### src/rtl/mips32_pkg.sv
// Shared MIPS32 definitions: read-owner tag, age width, grant vector layout, core constants.
// No logic, so no latency.
// No flow control; constants and types only.
package mips32_pkg;

    // Width of the instruction-port anti-starvation age counter.
    localparam int AGE_W = 4;

    // Default data width of the core and its memory.
    localparam int DW_DEF = 32;

    // Primary opcode the core treats as halt.
    localparam logic [5:0] OP_HLT = 6'h3f;

    // Bit positions inside the one-hot grant vector.
    localparam int GNT_H = 0;
    localparam int GNT_D = 1;
    localparam int GNT_I = 2;

    // Which requester owns the read data returning next cycle.
    typedef enum logic [1:0] {
        OWN_NONE = 2'd0,
        OWN_H    = 2'd1,
        OWN_D    = 2'd2,
        OWN_I    = 2'd3
    } owner_e;

endpackage

### src/rtl/mips32_mem_arbiter_if.sv
// Request/grant/read-return bundle between H/D/I requesters, the arbiter and the RAM.
// Wires only, so no latency.
// Requesters hold req and fields until their gnt; the RAM never stalls.
interface mips32_mem_arbiter_if #(
    parameter int AW = 10,
    parameter int DW = 32
);
    logic          host_lock;

    logic          h_req;
    logic          h_we;
    logic [AW-1:0] h_addr;
    logic [DW-1:0] h_wdata;
    logic          h_gnt;
    logic          h_rvalid;
    logic [DW-1:0] h_rdata;

    logic          d_req;
    logic          d_we;
    logic [AW-1:0] d_addr;
    logic [DW-1:0] d_wdata;
    logic          d_gnt;
    logic          d_rvalid;
    logic [DW-1:0] d_rdata;

    logic          i_req;
    logic [AW-1:0] i_addr;
    logic          i_gnt;
    logic          i_rvalid;
    logic [DW-1:0] i_rdata;
    logic          i_stall;

    logic          mem_en;
    logic          mem_we;
    logic [AW-1:0] mem_addr;
    logic [DW-1:0] mem_wdata;
    logic [DW-1:0] mem_rdata;

    // Arbiter side.
    modport slave (
        input  host_lock,
        input  h_req, h_we, h_addr, h_wdata,
        output h_gnt, h_rvalid, h_rdata,
        input  d_req, d_we, d_addr, d_wdata,
        output d_gnt, d_rvalid, d_rdata,
        input  i_req, i_addr,
        output i_gnt, i_rvalid, i_rdata, i_stall,
        output mem_en, mem_we, mem_addr, mem_wdata,
        input  mem_rdata
    );

    // Requester/RAM side.
    modport master (
        output host_lock,
        output h_req, h_we, h_addr, h_wdata,
        input  h_gnt, h_rvalid, h_rdata,
        output d_req, d_we, d_addr, d_wdata,
        input  d_gnt, d_rvalid, d_rdata,
        output i_req, i_addr,
        input  i_gnt, i_rvalid, i_rdata, i_stall,
        input  mem_en, mem_we, mem_addr, mem_wdata,
        output mem_rdata
    );

endinterface

### src/rtl/mips32_prio_sel.sv
// Fixed-priority H > D > I select; promote lifts I above D, lock leaves only H eligible.
// Purely combinational, grant in the same cycle as the request.
// Losers simply see no grant and must keep requesting.
module mips32_prio_sel
    import mips32_pkg::*;
(
    input  logic       req_h,
    input  logic       req_d,
    input  logic       req_i,
    input  logic       promote,
    input  logic       lock,
    output logic [2:0] gnt
);

    // One-hot winner: host always first, then I or D depending on promotion.
    always_comb begin
        gnt = '0;
        if (req_h) begin
            gnt[GNT_H] = 1'b1;
        end else if (!lock) begin
            if (req_i && promote) begin
                gnt[GNT_I] = 1'b1;
            end else if (req_d) begin
                gnt[GNT_D] = 1'b1;
            end else if (req_i) begin
                gnt[GNT_I] = 1'b1;
            end
        end
    end

endmodule

### src/rtl/mips32_mem_arbiter.sv
// Single-port RAM arbiter for host (H), data (D) and fetch (I); optional MEM_ARB_PERF_EN counters.
// Grant same cycle as req; read data returns one cycle after grant, fully pipelined.
// Losing requester gets no gnt (I also sees i_stall) and holds its request; RAM side never stalls.
module mips32_mem_arbiter
    import mips32_pkg::*;
#(
    parameter int AW      = 10,
    parameter int DW      = DW_DEF,
    parameter int AGE_MAX = 4
) (
    input  logic clk1,
    input  logic rst,
    mips32_mem_arbiter_if.slave bus
`ifdef MEM_ARB_PERF_EN
    ,
    output logic [31:0] gnt_cnt_h,
    output logic [31:0] gnt_cnt_d,
    output logic [31:0] gnt_cnt_i,
    output logic [31:0] conflict_cnt
`endif
);

    localparam logic [AGE_W-1:0] AGE_LIM = AGE_W'(AGE_MAX);
    localparam logic [AGE_W-1:0] AGE_SAT = '1;

    logic [AGE_W-1:0] age_cnt;
    logic             promote;
    logic [2:0]       sel_gnt;
    logic [2:0]       gnt;
    owner_e           owner;
    owner_e           owner_nxt;
    logic             mux_we;
    logic [AW-1:0]    mux_addr;
    logic [DW-1:0]    mux_wdata;

    assign promote = (age_cnt >= AGE_LIM);

    mips32_prio_sel u_prio_sel (
        .req_h   (bus.h_req),
        .req_d   (bus.d_req),
        .req_i   (bus.i_req),
        .promote (promote),
        .lock    (bus.host_lock),
        .gnt     (sel_gnt)
    );

    // Nothing is granted while reset is held, so the RAM stays idle.
    assign gnt = rst ? 3'b000 : sel_gnt;

    assign bus.h_gnt   = gnt[GNT_H];
    assign bus.d_gnt   = gnt[GNT_D];
    assign bus.i_gnt   = gnt[GNT_I];
    assign bus.i_stall = bus.i_req & ~gnt[GNT_I];

    // Route the winner's access fields onto the RAM port.
    always_comb begin
        mux_we    = 1'b0;
        mux_addr  = '0;
        mux_wdata = '0;
        if (gnt[GNT_H]) begin
            mux_we    = bus.h_we;
            mux_addr  = bus.h_addr;
            mux_wdata = bus.h_wdata;
        end else if (gnt[GNT_D]) begin
            mux_we    = bus.d_we;
            mux_addr  = bus.d_addr;
            mux_wdata = bus.d_wdata;
        end else if (gnt[GNT_I]) begin
            mux_addr  = bus.i_addr;
        end
    end

    assign bus.mem_en    = |gnt;
    assign bus.mem_we    = mux_we;
    assign bus.mem_addr  = mux_addr;
    assign bus.mem_wdata = mux_wdata;

    // Tag the read granted this cycle; writes and idle cycles leave no return pending.
    always_comb begin
        owner_nxt = OWN_NONE;
        if (gnt[GNT_H] && !bus.h_we) begin
            owner_nxt = OWN_H;
        end else if (gnt[GNT_D] && !bus.d_we) begin
            owner_nxt = OWN_D;
        end else if (gnt[GNT_I]) begin
            owner_nxt = OWN_I;
        end
    end

    // Owner register; reset drops any read still in flight.
    always_ff @(posedge clk1 or posedge rst) begin
        if (rst) begin
            owner <= OWN_NONE;
        end else begin
            owner <= owner_nxt;
        end
    end

    assign bus.h_rvalid = (owner == OWN_H);
    assign bus.d_rvalid = (owner == OWN_D);
    assign bus.i_rvalid = (owner == OWN_I);
    assign bus.h_rdata  = (owner == OWN_H) ? bus.mem_rdata : '0;
    assign bus.d_rdata  = (owner == OWN_D) ? bus.mem_rdata : '0;
    assign bus.i_rdata  = (owner == OWN_I) ? bus.mem_rdata : '0;

    // Count consecutive cycles a fetch loses to D; frozen during host lock.
    always_ff @(posedge clk1 or posedge rst) begin
        if (rst) begin
            age_cnt <= '0;
        end else if (!bus.host_lock) begin
            if (bus.i_req && !gnt[GNT_I]) begin
                if (age_cnt != AGE_SAT) begin
                    age_cnt <= age_cnt + 1'b1;
                end
            end else begin
                age_cnt <= '0;
            end
        end
    end

`ifdef MEM_ARB_PERF_EN
    logic [1:0] n_req;

    assign n_req = {1'b0, bus.h_req} + {1'b0, bus.d_req} + {1'b0, bus.i_req};

    // Free-running grant and contention counters, wrapping at 2^32.
    always_ff @(posedge clk1 or posedge rst) begin
        if (rst) begin
            gnt_cnt_h    <= '0;
            gnt_cnt_d    <= '0;
            gnt_cnt_i    <= '0;
            conflict_cnt <= '0;
        end else begin
            if (gnt[GNT_H]) gnt_cnt_h <= gnt_cnt_h + 32'd1;
            if (gnt[GNT_D]) gnt_cnt_d <= gnt_cnt_d + 32'd1;
            if (gnt[GNT_I]) gnt_cnt_i <= gnt_cnt_i + 32'd1;
            if (n_req >= 2'd2) conflict_cnt <= conflict_cnt + 32'd1;
        end
    end
`endif

endmodule

### src/flat_wrapper.sv
// flat-port wrapper written by rule: the top's interface ports become plain ports
module mips32_mem_arbiter_flat import mips32_pkg::*;
#(
    parameter int AW      = 10,
    parameter int DW      = DW_DEF,
    parameter int AGE_MAX = 4
)
  (clk1, rst, bus_host_lock, bus_h_req, bus_h_we, bus_h_addr, bus_h_wdata, bus_h_gnt, bus_h_rvalid, bus_h_rdata, bus_d_req, bus_d_we, bus_d_addr, bus_d_wdata, bus_d_gnt, bus_d_rvalid, bus_d_rdata, bus_i_req, bus_i_addr, bus_i_gnt, bus_i_rvalid, bus_i_rdata, bus_i_stall, bus_mem_en, bus_mem_we, bus_mem_addr, bus_mem_wdata, bus_mem_rdata);
  mips32_mem_arbiter_if #(.AW(AW), .DW(DW)) bus_i ();
  input  logic clk1;
  input  logic rst;
  input wire logic [$bits(bus_i.host_lock)-1:0] bus_host_lock;
  input wire logic [$bits(bus_i.h_req)-1:0] bus_h_req;
  input wire logic [$bits(bus_i.h_we)-1:0] bus_h_we;
  input wire logic [$bits(bus_i.h_addr)-1:0] bus_h_addr;
  input wire logic [$bits(bus_i.h_wdata)-1:0] bus_h_wdata;
  output wire logic [$bits(bus_i.h_gnt)-1:0] bus_h_gnt;
  output wire logic [$bits(bus_i.h_rvalid)-1:0] bus_h_rvalid;
  output wire logic [$bits(bus_i.h_rdata)-1:0] bus_h_rdata;
  input wire logic [$bits(bus_i.d_req)-1:0] bus_d_req;
  input wire logic [$bits(bus_i.d_we)-1:0] bus_d_we;
  input wire logic [$bits(bus_i.d_addr)-1:0] bus_d_addr;
  input wire logic [$bits(bus_i.d_wdata)-1:0] bus_d_wdata;
  output wire logic [$bits(bus_i.d_gnt)-1:0] bus_d_gnt;
  output wire logic [$bits(bus_i.d_rvalid)-1:0] bus_d_rvalid;
  output wire logic [$bits(bus_i.d_rdata)-1:0] bus_d_rdata;
  input wire logic [$bits(bus_i.i_req)-1:0] bus_i_req;
  input wire logic [$bits(bus_i.i_addr)-1:0] bus_i_addr;
  output wire logic [$bits(bus_i.i_gnt)-1:0] bus_i_gnt;
  output wire logic [$bits(bus_i.i_rvalid)-1:0] bus_i_rvalid;
  output wire logic [$bits(bus_i.i_rdata)-1:0] bus_i_rdata;
  output wire logic [$bits(bus_i.i_stall)-1:0] bus_i_stall;
  output wire logic [$bits(bus_i.mem_en)-1:0] bus_mem_en;
  output wire logic [$bits(bus_i.mem_we)-1:0] bus_mem_we;
  output wire logic [$bits(bus_i.mem_addr)-1:0] bus_mem_addr;
  output wire logic [$bits(bus_i.mem_wdata)-1:0] bus_mem_wdata;
  input wire logic [$bits(bus_i.mem_rdata)-1:0] bus_mem_rdata;
  assign bus_i.host_lock = bus_host_lock;
  assign bus_i.h_req = bus_h_req;
  assign bus_i.h_we = bus_h_we;
  assign bus_i.h_addr = bus_h_addr;
  assign bus_i.h_wdata = bus_h_wdata;
  assign bus_h_gnt = bus_i.h_gnt;
  assign bus_h_rvalid = bus_i.h_rvalid;
  assign bus_h_rdata = bus_i.h_rdata;
  assign bus_i.d_req = bus_d_req;
  assign bus_i.d_we = bus_d_we;
  assign bus_i.d_addr = bus_d_addr;
  assign bus_i.d_wdata = bus_d_wdata;
  assign bus_d_gnt = bus_i.d_gnt;
  assign bus_d_rvalid = bus_i.d_rvalid;
  assign bus_d_rdata = bus_i.d_rdata;
  assign bus_i.i_req = bus_i_req;
  assign bus_i.i_addr = bus_i_addr;
  assign bus_i_gnt = bus_i.i_gnt;
  assign bus_i_rvalid = bus_i.i_rvalid;
  assign bus_i_rdata = bus_i.i_rdata;
  assign bus_i_stall = bus_i.i_stall;
  assign bus_mem_en = bus_i.mem_en;
  assign bus_mem_we = bus_i.mem_we;
  assign bus_mem_addr = bus_i.mem_addr;
  assign bus_mem_wdata = bus_i.mem_wdata;
  assign bus_i.mem_rdata = bus_mem_rdata;
  mips32_mem_arbiter #(.AW(AW), .DW(DW), .AGE_MAX(AGE_MAX)) u_core (.clk1(clk1), .rst(rst), .bus(bus_i));
endmodule
### config.mk
export PLATFORM = ihp-sg13g2
export DESIGN_NAME = mips32_mem_arbiter_flat
export DESIGN_NICKNAME = d
export VERILOG_FILES = /design/src/rtl/mips32_pkg.sv /design/src/rtl/mips32_mem_arbiter_if.sv /design/src/rtl/mips32_prio_sel.sv /design/src/rtl/mips32_mem_arbiter.sv /design/src/flat_wrapper.sv
export SDC_FILE = /design/constraint.sdc
export NUM_CORES = 1
export LEC_CHECK = 0
export BUFFER_PORTS_ARGS = -buffer_cell sg13g2_buf_1
export CORE_ASPECT_RATIO = 0.5
export CORE_MARGIN = 20
export CORE_UTILIZATION = 31
export DETAILED_ROUTE_END_ITERATION = 10
export HOLD_SLACK_MARGIN = 0.12
export MAX_ROUTING_LAYER = Metal4
export PLACE_DENSITY_LB_ADDON = 0.25
export SLEW_MARGIN = 25
export SYNTH_ARGS = -nofsm -noshare
export SYNTH_HDL_FRONTEND = slang
export SYNTH_SLANG_ARGS = --single-unit
### constraint.sdc
create_clock -name clk1 -period 1.3 [get_ports clk1]
set_clock_uncertainty 0.1 [all_clocks]
set_input_delay 0.26 -clock clk1 [delete_from_list [all_inputs] [get_ports clk1]]
set_output_delay 0.26 -clock clk1 [all_outputs]
set_load 0.05 [all_outputs]
==> metrics.md, run 1 <==
| Metric | Value |
|---|---|
| Status | `aborted with a tool error` |
| Stopped at | `global routing` |
| Halt Reason | `[ERROR DPL-0038] Utilization greater than 100%, impossible to legalize` |
| # IOs | `281` |
| Compound-Gate Fraction of Synth Area | `0.260` |
| Flops & latches, synth | `6` |
| Simple-Gate Fraction of Synth Area | `0.401` |
| Grt repair worst endpoint | `bus_mem_wdata[25]` |
| Synth top area cells | `and2_1 34%, a22oi_1 18%, dfrbpq_1 11%` |
| Post-synth top area share | `0.336` |
| Syn_nets | `393` |
| Placer Congestion | `0.815` |
| Largest net degree at the start of global routing | `9` |
| H-Tree Depth | `1` |
| CTS Hold Buffers Added | `0` |
| Post-synth design cell area | `0.00262 sq mm` |
| Buffers on Ports | `280` |
| Clock sink count | `6` |
| Die W | `170 microns` |
| Worst endpoint type | `primary output` |
| Clock Root Buffer | `buf_4` |
| Initial Utilization | `0.335` |
| Synth warn | `1` |
| Mux cell area share after synthesis | `0` |
| Post-DP HPWL | `18200 microns` |
| Die span in y | `105 microns` |
| Post-DP Area | `0.00712 sq mm` |
| Synth cell types | `25` |
| Max Buffers Root-to-Sink | `2` |
| # rows | `16` |
| Main combinational cell family by area after synthesis | `simple AND/OR/NAND/NOR gates` |
| Avg Inst Size Synth | `10.1 sq um` |
| Mapped Cells | `259` |
| Sequential area share after synthesis | `0.112` |
| Xor/xnor share of the synthesized area | `0` |
| Num CTS Buffers | `3` |
| Largest area contributor in the synthesized netlist | `and2_1` |
==> cells in the mapped netlist <==
cell,instances
and2_1,97
inv_4,1
buf_1,7
a21oi_2,1
buf_8,5
or3_1,1
nand2b_1,1
buf_16,1
nor3_1,1
o21ai_1,16
nor2_1,3
a21oi_1,2
nand2_2,1
inv_2,1
dfrbpq_1,6
nand3_1,3
a21o_1,2
inv_1,48
buf_2,5
nand4_1,1
and3_1,1
nor2b_1,3
nand2_1,4
a22oi_1,44
buf_4,4
==> cells by family after synthesis <==
| group | count (synthesis) |
|---|---|
| AO/OA/AOI/OAI | 65 |
| buffers and inverters | 72 |
| flip-flops | 6 |
| AND/OR/NAND/NOR | 116 |
==> through the flow <==
| stage | setup TNS [ns] | worst slack, ns | instances | util |
|---|---|---|---|---|
| after CTS | -5.55 | -0.141 | 587 | 0.969 |
| after detailed placement | -6.25 | -0.196 | 571 | 0.909 |
| after global placement | -3.38 | -0.119 | 571 | 0.909 |
| after floorplan | -0.901 | -0.128 | 259 | - |
==> repair_timing <==
item                       in CTS
setup buffers                  13
resized for setup              56
setup endpoints to repair     116
pin swaps                      37
==> run 2, diff against run 1 <==
--- a/config.mk
+++ b/config.mk
@@ -6,13 +6,10 @@
 export NUM_CORES = 1
 export LEC_CHECK = 0
 export BUFFER_PORTS_ARGS = -buffer_cell sg13g2_buf_1
-export CORE_ASPECT_RATIO = 0.5
 export CORE_MARGIN = 20
-export CORE_UTILIZATION = 31
+export CORE_UTILIZATION = 25
 export DETAILED_ROUTE_END_ITERATION = 10
-export HOLD_SLACK_MARGIN = 0.12
-export MAX_ROUTING_LAYER = Metal4
-export PLACE_DENSITY_LB_ADDON = 0.25
+export PLACE_DENSITY_LB_ADDON = 0.15
 export SLEW_MARGIN = 25
 export SYNTH_ARGS = -nofsm -noshare
 export SYNTH_HDL_FRONTEND = slang
==> metrics.md, run 2 <==
| Metric | Value |
|---|---|
| Insertion delay to the later sink of the worst-skew pair | `0.16 ns` |
| Nets | `720` |
| Crit path max-delay family | `buffers and inverters` |
| Post-DP HPWL | `15500 microns` |
| Share of layout cells above drive strength 1 | `0.404` |
| Metal4 wire length | `292 microns` |
| Status | `complete, but fails checks` |
| Xor/xnor share of the synthesized area | `0` |
| Hold EP | `u_core.owner[0]` |
| Post-DP Area | `0.00726 sq mm` |
| Hold Crit Start | `bus_h_we` |
| RSZ-0062 raised after global routing | `true` |
| Die area | `0.0203 sq mm` |
| Crit path time final | `1.45 ns` |
| CTS Hold Buffers Added | `0` |
| Synth-to-layout area growth | `198%` |
| Hold Crit Class | `in -> reg` |
| Largest area contributor in the synthesized netlist | `and2_1` |
| Post-synth top area share | `0.336` |
| Final ANT Viol Nets | `0` |
| CP most frequent cell | `buf_8` |
| Largest net degree at the start of global routing | `9` |
| Maximum operating frequency | `689 MHz` |
| Fin. Hold Viols | `0` |
| Worst Path Buf+Inv | `4` |
| Post-synth design cell area | `0.00262 sq mm` |
| R2r startpoint | `u_core.age_cnt[3]` |
| Mux cell area share after synthesis | `0` |
| Arrival @ worst endpoint | `1.09 ns` |
| Hold depth | `2` |
| Sequential cell area | `299 sq um` |
| Reg2reg setup slack | `0.21 ns` |
| Crit Path Class | `reg -> out` |
| Simple-Gate Fraction of Synth Area | `0.401` |
| Synth cell types | `25` |
| Tap cell count | `0` |
| Main combinational cell family by area after synthesis | `simple AND/OR/NAND/NOR gates` |
| First drt pass iteration count | `4` |
| Period utilisation layout | `1.12` |
| Multi-input gate area | `0.00176 sq mm` |
| Initial DRC Count | `144` |
| Routed wire length | `17000 microns` |
| R2r endpoint | `u_core.owner[1]` |
| Reg2Reg Depth | `7` |
| Max Transition Viols Final | `0` |
| Synth top area cells | `and2_1 34%, a22oi_1 18%, dfrbpq_1 11%` |
| Setup slack after placement | `-0.179 ns` |
| Violated checks | `negative setup slack` |
| # rows | `26` |
| CP max FO | `8` |
| Clock sink count | `6` |
| Gr ovfl total | `0` |
| Buffers on Ports | `280` |
| Vias | `2753` |
| Clock Root Buffer | `buf_4` |
| DR WL Metal3 | `8130 microns` |
| Vias in the first global route | `2743` |
| Initial antenna violation count | `0` |
| Critical Path RT | `0.94 ns` |
| Pwr Density | `176 mW/mm^2` |
| Routed len/inst | `29.1 microns` |
| Die W | `142 microns` |
| Worst-path clk slew | `0.03 ns` |
| Most frequent cells after synthesis | `97 x and2_1, 48 x inv_1, 44 x a22oi_1` |
| CP Capture Type | `output port` |
| Crit path largest cell delay | `0.23 ns` |
| Initial Utilization | `0.261` |
| H-Tree Depth | `1` |
| Final setup TNS | `-4.93 ns` |
| Worst-path cell chain | `o21ai_1 > and3_2 > buf_8 > buf_8 > a22oi_1 > inv_2 > buf_8` |
| Critical path startpoint category | `register` |
| Sequential area share after synthesis | `0.112` |
| Worst-margin pin slew | `0.179 ns` |
| Max FFs per register | `4` |
| Design area | `0.00781 sq mm` |
| Main synth FF type | `dfrbpq_1` |
| Flops & latches, synth | `6` |
| Max Buffers Root-to-Sink | `2` |
| CTS tree | `built` |
| First-pass GRT wire length | `22600 microns` |
| Syn_nets | `393` |
| Biggest register | `u_core.age_cnt` |
| Core Area | `0.0100 sq mm` |
| Compound-Gate Fraction of Synth Area | `0.260` |
| Number of diodes | `0` |
| Max cap viols | `0` |
| Via density | `4.71` |
| # IOs | `281` |
| Drt drc | `0` |
| Most frequent cell after synthesis | `and2_1` |
| Num CTS Buffers | `3` |
| Mapped Cells | `259` |
| Die span in y | `142 microns` |
| Placer Congestion | `0.669` |
| Commonest non-fill, non-tap cell in the layout | `buf_8` |
| Metal2 wire length | `8580 microns` |
| Filler cell count | `443` |
| Critical path's slowest cell | `and3_2` |
| Synth warn | `1` |
| Max VDD drop | `0.00442 V` |
| Commonest non-fill, non-tap cells in the layout | `163 x buf_8, 158 x buf_1, 95 x and2_1` |
| Final setup fails | `44` |
| Worst slew margin | `0.928` |
| Max-fanout violation count | `0` |
| Leakage | `273 nW` |
| Final worst slack | `-0.152 ns` |
| Biggest regs | `u_core.age_cnt x4, u_core.owner x2` |
| Global Route Usage Sum | `0.104` |
| Avg Inst Size Synth | `10.1 sq um` |
[run 2: cell counts after synthesis]
No cell type changed its count.
[run 2: final cells by class]
class	count	area share
clock buffers	3	0.00558
repair buffers	344	0.687
flip-flops and latches	6	0.0383
multi-input cells	181	0.226
inverters	50	0.0435
[run 2: per-layer routing]
layer	GRT usage	vias to the layer above	part of all wire
Metal2	0.251	1203	0.50
Metal3	0.175	58	0.48
Metal1	-	1492	-
Metal5	0	-	0
Metal4	0	0	0.017
[run 2: repair_timing]
item,4_1_cts,5_1_grt
gates resized for setup,30,40
setup endpoints to repair,92,103
pin swaps,12,43
setup buffers,6,6
[run 2: worst reg2reg max path: cells and delay by family, from the launching register on]
kind                   cells  stage delay, ns
AOI/OAI and AO/OA          2            0.18
buffers and inverters      4            0.26
DFF                        1            0.18
and+or+nand+nor            1            0.23
[run 2: where the power goes]
part / switching [W] / internal (W) / total (W)
combinational: 0.000488 / 0.000469 / 0.000957
clock: 0.0000465 / 0.0000841 / 0.000131
sequential: 0.0000118 / 0.000278 / 0.000290
[run 2: how the worst max path moves through the flow]
stage	from	end	slack, ns	depth (start not counted)
CTS	u_core.age_cnt[3]	bus_mem_wdata[12]	-0.14	7
global route	rst	bus_mem_addr[5]	-0.21	8
detailed placement	rst	bus_mem_wdata[12]	-0.18	8
finish	u_core.age_cnt[3]	bus_mem_wdata[8]	-0.15	7
floorplan	bus_h_req	bus_mem_addr[3]	-0.13	5
global placement	bus_h_req	bus_mem_addr[5]	-0.14	8
[run 2: logic make-up after synthesis]
group / count (synthesis)
buffers and inverters: 72
and+or+nand+nor: 116
DFF: 6
AOI/OAI and AO/OA: 65
[run 2: through the flow]
| step | util | instances | total power [W] | hold WS [ns] |
|---|---|---|---|---|
| floorplan | - | 259 | 0.000689 | 0.188 |
| detailed placement | 0.722 | 572 | 0.00117 | 0.226 |
| finish | 0.777 | 584 | 0.00138 | 0.163 |
| global placement | 0.722 | 572 | 0.00116 | 0.210 |
| global route | 0.777 | 584 | 0.00143 | 0.171 |
| CTS | 0.748 | 581 | 0.00133 | 0.162 |
Note: power is estimated with default switching activity, not from simulation.
==> run 3, diff against run 2 <==
--- a/config.mk
+++ b/config.mk
@@ -7,9 +7,10 @@
 export LEC_CHECK = 0
 export BUFFER_PORTS_ARGS = -buffer_cell sg13g2_buf_1
 export CORE_MARGIN = 20
-export CORE_UTILIZATION = 25
+export CORE_UTILIZATION = 31
 export DETAILED_ROUTE_END_ITERATION = 10
 export PLACE_DENSITY_LB_ADDON = 0.15
+export SETUP_SLACK_MARGIN = 0.3
 export SLEW_MARGIN = 25
 export SYNTH_ARGS = -nofsm -noshare
 export SYNTH_HDL_FRONTEND = slang
==> metrics.md, run 3 <==
| Metric | Value |
|---|---|
| Status | `aborted with a tool error` |
| Stopped at | `clock tree synthesis` |
| Halt Reason | `[ERROR DPL-0038] Utilization greater than 100%, impossible to legalize` |
| Synth top area cells | `and2_1 34%, a22oi_1 18%, dfrbpq_1 11%` |
| Synth warn | `1` |
| # IOs | `281` |
| Num CTS Buffers | `3` |
| Placed Cells | `564` |
| Post-CTS Resized | `108` |
| Die W | `132 microns` |
| Placer Congestion | `0.648` |
| Buffers on Ports | `280` |
| Sequential area share after synthesis | `0.112` |
| Mapped Cells | `259` |
| Most frequent cells after synthesis | `97 x and2_1, 48 x inv_1, 44 x a22oi_1` |
| Flops & latches, synth | `6` |
| Post-CTS Setup Bufs | `26` |
| H-Tree Depth | `1` |
| Largest area contributor in the synthesized netlist | `and2_1` |
| Synth cell types | `25` |
| Most frequent cell after synthesis | `and2_1` |
| Post-synth design cell area | `0.00262 sq mm` |
| Die span in y | `132 microns` |
| Clock sink count | `6` |
| Max Buffers Root-to-Sink | `2` |
| Syn_nets | `393` |
| Post-DP HPWL | `18000 microns` |
| Setup slack after placement | `-0.151 ns` |
| Initial Utilization | `0.329` |
| # rows | `23` |
| Main synth FF type | `dfrbpq_1` |
| Post-synth top area share | `0.336` |
| CTS Hold Buffers Added | `0` |
| Post-DP Area | `0.00740 sq mm` |
| Avg Inst Size Synth | `10.1 sq um` |
| Clock Root Buffer | `buf_4` |
-- run 3: logic make-up after synthesis --
group	after synthesis	synth area share
AND/OR/NAND/NOR	116	0.401
AO/OA/AOI/OAI	65	0.260
buffers and inverters	72	0.228
flip-flops	6	0.112
-- run 3: through the flow --
stage | util | TNS (ns)
global placement | 0.926 | -2.26
detailed placement | 0.928 | -4.41
floorplan | - | -0.901
